<file path="config.mk">
export PLATFORM = ihp-sg13g2
export DESIGN_NAME = pipe_stage_buf
export DESIGN_NICKNAME = d
export VERILOG_FILES = /design/src/rtl/pipe_pkg.sv /design/src/rtl/stage_entry.sv /design/src/rtl/pipe_stage_buf.sv
export SDC_FILE = /design/constraint.sdc
export NUM_CORES = 1
export LEC_CHECK = 0
export BUFFER_PORTS_ARGS = -buffer_cell sg13g2_buf_2
export CORE_AREA = 18 18 219 222
export DETAILED_ROUTE_END_ITERATION = 12
export DIE_AREA = 0 0 237 240
export HOLD_SLACK_MARGIN = 0.05
export SLEW_MARGIN = 25
export SYNTH_ARGS = -nofsm -noshare
export SYNTH_HDL_FRONTEND = slang
export SYNTH_SLANG_ARGS = --single-unit
</file>
<file path="constraint.sdc">
create_clock -name clk -period 2.6 [get_ports clk]
set_input_delay 0.13 -clock clk [delete_from_list [all_inputs] [get_ports clk]]
set_output_delay 0.13 -clock clk [all_outputs]
set_load 0.01 [all_outputs]
</file>
<file path="src/rtl/pipe_pkg.sv">
// Shared definitions for the pipeline stage buffer.
//   PC_W_DEF / INST_W_DEF : default field widths
//   NOP_INST_DEF          : default bubble instruction (all zero)
//   STALL_MAX             : saturation value of the stall counter
//   stage_rec_t           : one stage entry {valid, pc, inst} at default widths
package pipe_pkg;
  localparam int PC_W_DEF = 32;
  localparam int INST_W_DEF = 32;
  localparam logic [INST_W_DEF-1:0] NOP_INST_DEF = '0;
  localparam logic [15:0] STALL_MAX = 16'hFFFF;

  typedef struct packed {
    logic                  valid;
    logic [PC_W_DEF-1:0]   pc;
    logic [INST_W_DEF-1:0] inst;
  } stage_rec_t;
endpackage

</file>
<file path="src/rtl/stage_entry.sv">
// Single valid+payload slot.
//   clk, rst   : clock, synchronous active-high reset
//   clr        : drop the entry (same effect as reset, used for flush)
//   load       : capture d_pc/d_inst and mark valid
//   unload     : mark empty (payload left as is, it is never observed)
//   valid/pc/inst : registered slot contents
// Priority: rst/clr over load over unload.
module stage_entry
  import pipe_pkg::*;
#(
  parameter int PC_W   = PC_W_DEF,
  parameter int INST_W = INST_W_DEF
) (
  input  logic              clk,
  input  logic              rst,
  input  logic              clr,
  input  logic              load,
  input  logic              unload,
  input  logic [PC_W-1:0]   d_pc,
  input  logic [INST_W-1:0] d_inst,
  output logic              valid,
  output logic [PC_W-1:0]   pc,
  output logic [INST_W-1:0] inst
);

  always_ff @(posedge clk) begin
    if (rst || clr) begin
      valid <= 1'b0;
      pc    <= '0;
      inst  <= '0;
    end else if (load) begin
      valid <= 1'b1;
      pc    <= d_pc;
      inst  <= d_inst;
    end else if (unload) begin
      valid <= 1'b0;
    end
  end

endmodule

</file>
<file path="src/rtl/pipe_stage_buf.sv">
// Pipeline stage buffer between fetch-like producer and consumer.
//   clk, rst          : clock, synchronous active-high reset
//   flush             : drop all held and incoming entries this cycle
//   in_valid/in_ready : upstream handshake, in_pc/in_inst payload
//   out_valid/out_ready : downstream handshake, out_pc/out_inst payload
//   stall_cnt         : saturating count of cycles with out_valid & !out_ready
//
// Handshake: a transfer happens at a rising edge when valid and ready are
// both 1 on that side. valid never depends on ready of the same side; once
// out_valid is raised the payload is held stable until consumed or flushed.
//
// SKID=1: main + skid entry, in_ready comes straight from a flop.
// SKID=0: main entry only, in_ready = !out_valid | out_ready.
module pipe_stage_buf
  import pipe_pkg::*;
#(
  parameter int                PC_W     = PC_W_DEF,
  parameter int                INST_W   = INST_W_DEF,
  parameter logic [INST_W-1:0] NOP_INST = INST_W'(NOP_INST_DEF),
  parameter int                SKID     = 1
) (
  input  logic              clk,
  input  logic              rst,
  input  logic              flush,
  input  logic              in_valid,
  output logic              in_ready,
  input  logic [PC_W-1:0]   in_pc,
  input  logic [INST_W-1:0] in_inst,
  output logic              out_valid,
  input  logic              out_ready,
  output logic [PC_W-1:0]   out_pc,
  output logic [INST_W-1:0] out_inst,
  output logic [15:0]       stall_cnt
);

  logic              accept;
  logic              main_free;
  logic              main_v;
  logic [PC_W-1:0]   main_pc;
  logic [INST_W-1:0] main_inst;
  logic              main_load;
  logic              main_unload;
  logic [PC_W-1:0]   main_d_pc;
  logic [INST_W-1:0] main_d_inst;

  assign accept    = in_valid & in_ready;
  // Main entry can take new data when empty or being consumed this edge.
  assign main_free = ~main_v | out_ready;

  stage_entry #(.PC_W(PC_W), .INST_W(INST_W)) u_main (
    .clk    (clk),
    .rst    (rst),
    .clr    (flush),
    .load   (main_load),
    .unload (main_unload),
    .d_pc   (main_d_pc),
    .d_inst (main_d_inst),
    .valid  (main_v),
    .pc     (main_pc),
    .inst   (main_inst)
  );

  generate
    if (SKID != 0) begin : g_skid
      logic              skid_v;
      logic [PC_W-1:0]   skid_pc;
      logic [INST_W-1:0] skid_inst;
      logic              skid_load;
      logic              skid_unload;
      logic              sel_skid;
      logic              in_ready_q;

      // Skid always drains into main first, so an entry accepted while the
      // skid is moving goes behind it (into skid) to keep FIFO order.
      always_comb begin
        main_load   = 1'b0;
        main_unload = 1'b0;
        skid_load   = 1'b0;
        skid_unload = 1'b0;
        sel_skid    = 1'b0;
        if (main_free) begin
          if (skid_v) begin
            main_load = 1'b1;
            sel_skid  = 1'b1;
            if (accept) skid_load = 1'b1;
            else        skid_unload = 1'b1;
          end else if (accept) begin
            main_load = 1'b1;
          end else begin
            main_unload = 1'b1;
          end
        end else if (accept) begin
          skid_load = 1'b1;
        end
      end

      assign main_d_pc   = sel_skid ? skid_pc : in_pc;
      assign main_d_inst = sel_skid ? skid_inst : in_inst;

      stage_entry #(.PC_W(PC_W), .INST_W(INST_W)) u_skid (
        .clk    (clk),
        .rst    (rst),
        .clr    (flush),
        .load   (skid_load),
        .unload (skid_unload),
        .d_pc   (in_pc),
        .d_inst (in_inst),
        .valid  (skid_v),
        .pc     (skid_pc),
        .inst   (skid_inst)
      );

      // Dedicated flop tracking !skid_v so in_ready has no combinational path.
      always_ff @(posedge clk) begin
        if (rst || flush)     in_ready_q <= 1'b1;
        else if (skid_load)   in_ready_q <= 1'b0;
        else if (skid_unload) in_ready_q <= 1'b1;
      end

      assign in_ready = in_ready_q;
    end else begin : g_single
      assign in_ready    = main_free;
      assign main_load   = accept;
      assign main_unload = main_free & ~accept;
      assign main_d_pc   = in_pc;
      assign main_d_inst = in_inst;
    end
  endgenerate

  assign out_valid = main_v;
  assign out_pc    = main_v ? main_pc : '0;
  assign out_inst  = main_v ? main_inst : NOP_INST;

  // Not cleared by flush: it measures backpressure over the whole run.
  always_ff @(posedge clk) begin
    if (rst) begin
      stall_cnt <= '0;
    end else if (main_v && !out_ready && stall_cnt != STALL_MAX) begin
      stall_cnt <= stall_cnt + 16'd1;
    end
  end

endmodule

</file>
==> results.toml, run 1 <==
[floorplanning]
std_cell_rows = 53
fp.dieH_um = 240
initial_utilization_pct = 34.73
tap-cell-count = 0
die_area_um2 = 56880
boundaryPins = 151
core_area_um2 = 40200
die_w_um = 237

[clock_network]
cts-root-to-sink-buffers = 3
cts_made_buffers = 49
numClockSinks = 147
cts_tree = "done"
cts_setup_buffers = 0
ctsHtreeMaxLevel = 5
path_clk_slew_ps = 30
clkLatencyLatePin_ps = 370
root_buffer = "sg13g2_buf_8"

[final_layout]
insertedDiodeCount = 0
final_nets = 1402
fin_util_pct = 47.41
fraction_of_final_layout_cells_sized_beyond_drive_strength_1_pct = 15.63
area_growth_pct = 36.49

[route]
wl_per_cell_um = 24.80
finalWirelength_um = 33330
detail_route.first_pass.iterations = 4
metal2Wirelength_um = 17430
detail_route_antenna_nets = 0
route.metal3.wl_um = 15130
route.vias.total = 7412
first_iter_violations = 361
detail_route.drc_violations = 0
avgViaCountPerCell = 5.515
metal4_length_um = 769

[sta]
report.final.setup_viol = 0
setup_ws_ps = 716.6
timing.max_slew.rel_slack_pct = 80.44
finalCriticalPeriod_ps = 1883
max_slew_violation_count = 0
fanout_violations = 1
final_worst_clock_skew_ps = 5.026
whs_ps = 90.56
fmax_ghz = 0.5310
setup_repair_after_global_routing_missed_its_margin = "no"
timing.final.crit_share_pct = 72.44
hold_violations = 0
worst_pin_slew_ps = 490.4
fin_tns_setup_ps = 0

[synthesis]
syn_inst = 901
yosys.cell_count.top_type = "sg13g2_dfrbpq_1"
synth.yosys.seq_area_share_pct = 51.58
synth.largest_area_cell = "sg13g2_dfrbpq_1"
netlist.area_leader.share_pct = 51.58
avgSynthCellArea_um2 = 15.50
synth_area_leaders = "sg13g2_dfrbpq_1 (52%), sg13g2_o21ai_1 (9.2%), sg13g2_nand2_1 (7.0%), sg13g2_a221oi_1 (6.7%), sg13g2_a21oi_1 (4.9%)"
synthTopCellsByCount = "sg13g2_dfrbpq_1 (147), sg13g2_o21ai_1 (141), sg13g2_nand2_1 (135), sg13g2_a21oi_1 (75)"
synth_seq_cells = 147
synth.cell_area_um2 = 13960
dominantRegCellSynth = "sg13g2_dfrbpq_1"
ys.warnings.count = 1
yosys.cell_types.count = 33

[placed_design]
placement.io_buffers = 150
gp_congestion = 0.5269
detailedPlacementHpwl_um = 25110
post-place-ws_ps = 721.9

[power_and_ir_drop]
power_density_nw_per_um2 = 322.1
max-vdd-ir-drop_mv = 5.622
total_leakage_power_nw = 1433

[setup_path]
regToRegSetupSlack_ps = 720
worstPathMaxFanout = 8
critPathCaptureType = "flop"
critical_path_arrival_ps = 2100
critPathRequiredTime_ps = 2810
crit_path_launch_type = "flop"
path_type_of_the_worst_setup_path = "flop to flop"

[global_routing]
largest_net_degree_at_the_start_of_global_routing = 17
globalRoute.totalOverflow = 0
antenna_found_initial = 0
grt_first_pass_wirelength_um = 51510
grt_pass1_vias = 7661
groute.usage.overall_pct = 7.666

[hold_path]
hold_path.class = "input pin to flop"

[run_status]
outcome = "finished, violations left"
failed_checks = "max-fanout violations"

[job]
maxCapViolCount = 0
-- state kept, by name, summed over array words and instances, names as in the netlist --
register,count
in_ready,1
stall_cnt,16
g_skid.u_skid.pc,32
g_skid.u_skid.inst,32
u_main.pc,32
u_main.inst,32
u_main.valid,1
g_skid.u_skid.valid,1
-- stage by stage --
stage | area (um^2) | total power [mW] | cells
after global placement | 16420 | 3.444 | 1217
after detailed placement | 16420 | 3.450 | 1217
after floorplan | 15020 | 3.334 | 1047
after global routing | 19060 | 6.323 | 1344
after CTS | 19060 | 6.170 | 1344
final | 19060 | 6.138 | 1344
-- cells by family after synthesis --
group	count (synthesis)	synth area share [%]
and+or+nand+nor	321	19.71
muxes	1	0.1300
other	1	0.05198
buffers and inverters	149	7.641
AOI/OAI and AO/OA	282	20.88
DFF	147	51.58
-- power by group --
group / switching (mW) / internal (mW)
Sequential: 0.0253 / 3.12
Combinational: 0.187 / 0.153
Clock: 0.810 / 1.84
-- worst max-delay path, cell delays in order, from the launching register on --
cell	delay [ps]
sg13g2_dfrbpq_1	220
sg13g2_buf_1	180
sg13g2_nand2b_2	150
sg13g2_buf_1	190
sg13g2_nand2_1	180
sg13g2_buf_1	240
sg13g2_buf_1	140
sg13g2_buf_1	180
sg13g2_o21ai_1	90
sg13g2_a221oi_1	140
-- worst paths after layout --
| path | from | endpoint | depth (start not counted) |
|---|---|---|---|
| worst max-delay path | u_main.valid | u_main.inst[2] | 9 |
| worst min-delay path | flush | g_skid.u_skid.pc[7] | 3 |
| worst max register to register | u_main.valid | u_main.inst[2] | 9 |
| worst min register to register | g_skid.u_skid.pc[12] | u_main.pc[12] | 2 |
-- per-layer routing --
layer | global-route usage [%] | part of all wire [%] | up-vias
Metal4 | 0 | 2.3 | 0
Metal5 | 0 | 0 | -
Metal2 | 18.36 | 52 | 3351
Metal3 | 12.78 | 45 | 149
Metal1 | - | - | 3912
-- timing repair --
action	in CTS	in global routing
hold endpoints to repair	128	0
resized for setup	0	0
hold buffers	65	0
-- cell usage in the layout (no fill, tap or decap) --
cell | netlist | layout
sg13g2_buf_2 | 27 | 151
sg13g2_dfrbpq_1 | 147 | 147
sg13g2_tiehi | 1 | 147
sg13g2_o21ai_1 | 141 | 141
sg13g2_nand2_1 | 135 | 135
sg13g2_buf_1 | 47 | 100
sg13g2_inv_1 | 68 | 81
sg13g2_a21oi_1 | 75 | 75
sg13g2_and2_1 | 68 | 68
sg13g2_dlygate4sd3_1 | 0 | 65
sg13g2_a221oi_1 | 64 | 64
sg13g2_nand2b_1 | 62 | 62
sg13g2_buf_8 | 1 | 33
sg13g2_buf_16 | 0 | 16
sg13g2_nor2_1 | 12 | 12
sg13g2_nor3_1 | 8 | 8
sg13g2_nor2b_1 | 6 | 6
sg13g2_nand4_1 | 6 | 6
sg13g2_nand3_1 | 5 | 5
sg13g2_nor3_2 | 3 | 3
sg13g2_or2_1 | 2 | 2
sg13g2_nor4_2 | 2 | 2
sg13g2_or4_1 | 2 | 2
sg13g2_nand3b_1 | 2 | 2
sg13g2_or3_1 | 2 | 2
sg13g2_nand2b_2 | 1 | 1
sg13g2_a21o_1 | 1 | 1
sg13g2_and3_1 | 1 | 1
sg13g2_and4_1 | 1 | 1
sg13g2_or3_2 | 1 | 1
sg13g2_mux2_1 | 1 | 1
sg13g2_or2_2 | 1 | 1
sg13g2_nand2_2 | 1 | 1
sg13g2_a21oi_2 | 1 | 1
-- layout make-up --
cell class,instances,area (um^2)
fill,2391,21140
sequential,147,7201
multi-input combinational,604,5686
timing repair buffer,316,3157
clock buffer,49,1504
tie,147,1067
inverter,68,370.1
clock inverter,13,70.76
(Power assumes the default switching activity.)
==> run 2: changes to the inputs <==
clock period = 1.8 ns   (was 2.6 ns; I/O delays follow)
==> run 2 against run 1 <==
The run still ends with max-fanout violations unresolved. Die area unchanged. Cell count increased by 1.3%. Hold slack improved by 9.2 ps. Non-clock buffer count increased by 18. Utilization increased by 0.49 points. Critical path depth decreased by 2. Largest power group unchanged.
==> results.toml, run 2 (synthesized netlist as in run 1, its figures left out) <==
[run_status]
outcome = "finished, violations left"
failed_checks = "max-fanout violations"

[clock_network]
clkLatencyLatePin_ps = 380
cts_setup_buffers = 0
root_buffer = "sg13g2_buf_8"
cts_tree = "done"
cts-root-to-sink-buffers = 3
numClockSinks = 147
path_clk_slew_ps = 30
cts_made_buffers = 49
ctsHtreeMaxLevel = 5

[setup_path]
cp_cell_sequence = "nor2b_1 -> o21ai_1 -> buf_1 -> buf_1 -> nand2_1 -> a21oi_1 -> dlygate4sd3_1"
crit_path_launch_type = "flop"
worstSetupEndpoint = "g_skid.u_skid.pc[6]"
crit-reg2reg-capture = "g_skid.u_skid.pc[6]"
crit-reg2reg-launch = "u_main.valid"
critPathRequiredTime_ps = 2060
cpMostUsedCell = "sg13g2_buf_1"
critPathCaptureType = "flop"
path_type_of_the_worst_setup_path = "flop to flop"
regToRegSetupSlack_ps = 250
worst_r2r_path_depth = 7
critical_path_arrival_ps = 1810
worstPathMaxFanout = 8
critPathMaxStageDelay_ps = 380
slowest_stage = "sg13g2_dlygate4sd3_1"
crit_start = "u_main.valid"

[final_layout]
area_growth_pct = 37.89
final.fill_count = 2383
layout_commonest_cell = "sg13g2_buf_2"
fin_util_pct = 47.90
final_nets = 1420
design_area_um2 = 19250
fraction_of_final_layout_cells_sized_beyond_drive_strength_1_pct = 16.01
multi_input_area_um2 = 5692
insertedDiodeCount = 0
most-common-layout-cells = "sg13g2_buf_2 (156), sg13g2_dfrbpq_1 (147), sg13g2_tiehi (147)"
ff_latch_area_um2 = 7201
layout.cells.non_filler = 1362

[route]
finalWirelength_um = 33970
detail_route_antenna_nets = 0
detail_route.drc_violations = 0
wl_per_cell_um = 24.94
route.vias.total = 7508
detail_route.first_pass.iterations = 5
avgViaCountPerCell = 5.512
first_iter_violations = 445

[floorplanning]
tap-cell-count = 0
fp.dieH_um = 240
core_area_um2 = 40200
std_cell_rows = 53
die_area_um2 = 56880
initial_utilization_pct = 34.73
boundaryPins = 151
die_w_um = 237

[power_and_ir_drop]
sequentialPowerShare_pct = 51.0
proportion_of_power_drawn_by_the_clock_network_pct = 43.3
power.total_mw = 8.918
p_int_mw = 7.398
max-vdd-ir-drop_mv = 14.88
p_switching_mw = 1.518
power.share.combinational_pct = 5.6
power_density_nw_per_um2 = 463.2
total_leakage_power_nw = 1422
p_sw_share_pct = 17.02

[sta]
fmax_ghz = 0.6450
max_slew_violation_count = 0
final_worst_clock_skew_ps = 22.33
fin_tns_setup_ps = 0
whs_ps = 99.72
hold_violations = 0
setup_repair_after_global_routing_missed_its_margin = "no"
worst_pin_slew_ps = 440.3
finalCriticalPeriod_ps = 1550
fanout_violations = 1
timing.final.crit_share_pct = 86.13
timing.max_slew.rel_slack_pct = 82.44
setup_ws_ps = 249.6
report.final.setup_viol = 0

[placed_design]
gp_congestion = 0.5353
dpl-instance-area_um2 = 16540
placement.io_buffers = 150
post-place-ws_ps = 332.1
placed_cells_incl_taps = 1231
detailedPlacementHpwl_um = 25680

[global_routing]
globalRoute.totalOverflow = 0
groute.usage.overall_pct = 7.891
antenna_found_initial = 0
largest_net_degree_at_the_start_of_global_routing = 17
grt_pass1_vias = 7895
grt_first_pass_wirelength_um = 53060

[hold_path]
hold_path.class = "input pin to flop"

[job]
maxCapViolCount = 0
-- run 2: cell count changes in the layout (fill, tap and decap cells not counted) --
| cell | before | now |
|---|---|---|
| sg13g2_a21oi_2 | 1 | 2 |
| sg13g2_buf_2 | 151 | 156 |
| sg13g2_a21oi_1 | 75 | 74 |
| sg13g2_buf_1 | 100 | 107 |
| sg13g2_dlygate4sd3_1 | 65 | 69 |
| sg13g2_buf_4 | 0 | 2 |
-- run 2: worst min path at each step --
| stage | start | to | slack, ps | cells past startpoint |
|---|---|---|---|---|
| after floorplan | in_pc[14] | g_skid.u_skid.pc[14] | 190 | 2 |
| after global placement | in_inst[24] | g_skid.u_skid.inst[24] | 270 | 3 |
| after detailed placement | in_inst[24] | g_skid.u_skid.inst[24] | 270 | 3 |
| after CTS | rst | stall_cnt[12] | 60 | 3 |
| after global routing | flush | in_ready | 90 | 4 |
| final | flush | in_ready | 100 | 4 |
-- run 2: power by group through the flow --
stage,clock network [mW],registers (mW),logic [mW]
final,3.86,4.55,0.503
after global routing,4.07,4.56,0.561
after CTS,3.90,4.55,0.495
after detailed placement,0,4.59,0.407
after global placement,0,4.59,0.401
after floorplan,0,4.57,0.245
-- run 2: repair_timing --
| item | 4_1_cts | 5_1_grt |
|---|---|---|
| setup endpoints to repair | 0 | 10 |
| endpoints found under the hold margin | 128 | 3 |
| hold buffers | 68 | 1 |
| gates resized for setup | 0 | 3 |
-- run 2: final cells by class --
cell class,instances,area share [%]
clock buffers,49,7.813
clock inverters,13,0.3675
inverters,68,1.923
multi-input cells,604,29.56
flip-flops and latches,147,37.40
tie cells,147,5.541
repair buffers,334,17.39
-- run 2: critical path: cells and delay by family, from the launching register on --
kind | cells | cell delay (ps)
simple gates | 2 | 210
flops | 1 | 200
buf+inv | 3 | 820
compound gates | 2 | 200
-- run 2: metal layers --
layer	wire, um	track usage, %	vias to the layer above	part of all wire [%]
Metal1	-	-	3955	-
Metal2	17350	18.44	3360	51
Metal3	15540	13.24	190	46
Metal4	1066	0.3515	3	3.1
Metal5	14	0	-	0.041
==> run 3: changes to the inputs <==
BUFFER_PORTS_ARGS = unset   (was -buffer_cell sg13g2_buf_2)
CORE_AREA = 18 18 170 173   (was 18 18 219 222)
DIE_AREA = 0 0 188 191   (was 0 0 237 240)
DONT_BUFFER_PORTS = 1   (was unset)
PLACE_DENSITY = 0.8   (was unset)
==> run 3 against run 2 <==
The run still ends with max-fanout violations unresolved. Global-route usage up 4.1 points. Combinational power down 11%. Sequential share of layout area grew 2.8 points. Count of clock-buffer cells in the layout unchanged. Clock skew decreased by 14 ps. Sequential power barely moved. Critical path type unchanged. Largest cell class unchanged. Largest power group unchanged. Highest routed layer unchanged.
==> results.toml, run 3 (synthesized netlist as in run 1, its figures left out) <==
[sta]
setup_ws_ps = 188.5
fmax_ghz = 0.6206
timing.max_slew.rel_slack_pct = 83.94
fanout_violations = 1
fin_tns_setup_ps = 0
hold_violations = 0
whs_ps = 86.31
timing.final.crit_share_pct = 89.53
worst_pin_slew_ps = 402.7
final_worst_clock_skew_ps = 8.395
finalCriticalPeriod_ps = 1611
max_slew_violation_count = 0
setup_repair_after_global_routing_missed_its_margin = "no"
report.final.setup_viol = 0

[job]
maxCapViolCount = 0

[global_routing]
antenna_found_initial = 0
grt_first_pass_wirelength_um = 50020
groute.usage.overall_pct = 11.96
largest_net_degree_at_the_start_of_global_routing = 18
grt_pass1_vias = 7328
globalRoute.totalOverflow = 0

[power_and_ir_drop]
proportion_of_power_drawn_by_the_clock_network_pct = 43.4
p_int_mw = 7.355
power.share.combinational_pct = 5.1
p_switching_mw = 1.476
total_leakage_power_nw = 449.3
power_density_nw_per_um2 = 492.6
max-vdd-ir-drop_mv = 15.64
sequentialPowerShare_pct = 51.6
p_sw_share_pct = 16.72

[floorplanning]
std_cell_rows = 40
initial_utilization_pct = 60.88
tap-cell-count = 0
boundaryPins = 151
fp.dieH_um = 191
die_w_um = 188
die_area_um2 = 35910
core_area_um2 = 22930

[route]
detail_route.first_pass.iterations = 5
avgViaCountPerCell = 6.084
finalWirelength_um = 32190
detail_route.drc_violations = 0
wl_per_cell_um = 26.47
route.vias.total = 7398
first_iter_violations = 559
detail_route_antenna_nets = 0

[clock_network]
path_clk_slew_ps = 30
cts_made_buffers = 49
cts-root-to-sink-buffers = 3
clkLatencyLatePin_ps = 370
cts_tree = "done"
numClockSinks = 147
ctsHtreeMaxLevel = 5
root_buffer = "sg13g2_buf_8"

[run_status]
outcome = "finished, violations left"
failed_checks = "max-fanout violations"

[final_layout]
final_nets = 1274
layout.cells.non_filler = 1216
fraction_of_final_layout_cells_sized_beyond_drive_strength_1_pct = 5.428
insertedDiodeCount = 0
area_growth_pct = 28.42
most-common-layout-cells = "sg13g2_dfrbpq_1 (147), sg13g2_tiehi (147), sg13g2_o21ai_1 (141)"

[placed_design]
gp_congestion = 0.5090
placed_cells_incl_taps = 1081
detailedPlacementHpwl_um = 22880
placement.io_buffers = 0
post-place-ws_ps = 406.4

[hold_path]
hold_path.class = "input pin to flop"

[setup_path]
slowest_stage = "sg13g2_dlygate4sd3_1"
critPathRequiredTime_ps = 2050
worstPathMaxFanout = 7
critical_path.top_delay_family = "buffers and inverters"
critical_path_arrival_ps = 1860
cpMostUsedCell = "sg13g2_buf_1"
critPathMaxStageDelay_ps = 390
critPathCaptureType = "flop"
worst-path-buf-inv = 4
path_type_of_the_worst_setup_path = "flop to flop"
cp_cell_sequence = "nand2b_2 -> buf_1 -> a21oi_2 -> buf_1 -> buf_1 -> nand2_1 -> a21oi_1 -> dlygate4sd3_1"
crit_path_launch_type = "flop"
-- run 3: cell types whose count changed in the layout (fill, tap and decap cells not counted) --
| cell | change |
|---|---|
| sg13g2_dlygate4sd3_1 | +2 |
| sg13g2_buf_1 | +4 |
| sg13g2_buf_2 | -151 |
| sg13g2_buf_4 | -1 |
-- run 3: layer usage --
layer | vias up | routed length [um] | GRT usage [%]
Metal3 | 341 | 13150 | 16.95
Metal2 | 3381 | 16810 | 31.86
Metal5 | - | 29 | 0
Metal4 | 5 | 2199 | 1.068
Metal1 | 3671 | - | -
-- run 3: final timing paths --
check             cells after the start                    to  slack [ps]              startpoint
hold / removal                        3  g_skid.u_skid.pc[29]          90                   flush
setup / recovery                      8  g_skid.u_skid.pc[15]         190            u_main.valid
hold reg to reg                       2       u_main.inst[30]         290  g_skid.u_skid.inst[30]
setup reg to reg                      8  g_skid.u_skid.pc[15]         190            u_main.valid
-- run 3: cell type report --
type | instances | area, um^2
Inverter | 68 | 370.1
Multi-Input combinational cell | 604 | 5692
Clock buffer | 49 | 1504
Sequential cell | 147 | 7201
Timing Repair Buffer | 188 | 2025
Fill cell | 888 | 5004
Clock inverter | 13 | 70.76
Tie cell | 147 | 1067
-- run 3: power by group through the flow --
stage          registers (mW)  logic (mW)  clock network, mW
4_1_cts                  4.55       0.431               3.85
3_3_place_gp             4.58       0.303                  0
5_1_grt                  4.56       0.494               4.01
2_1_floorplan            4.57       0.245                  0
6_report                 4.55       0.450               3.83
3_5_place_dp             4.59       0.312                  0
-- run 3: tightest hold or removal path, delay by kind of cell --
kind,cells,cell delay [ps]
simple gates,1,110
compound gates,1,60
buf+inv,1,160
-- run 3: stage by stage --
step	area, um^2	util, %	power (mW)
final	17930	78.18	8.832
after floorplan	15020	-	4.816
after global placement	15180	66.17	4.888
after CTS	17910	78.09	8.827
after detailed placement	15180	66.17	4.899
after global routing	17930	78.18	9.061
-- run 3: repair_timing --
item / in CTS / in global routing
resized for setup: 0 / 1
hold buffers: 71 / 0
hold endpoints to repair: 146 / 0
endpoints found under the setup margin: 0 / 3
setup buffers: 0 / 0
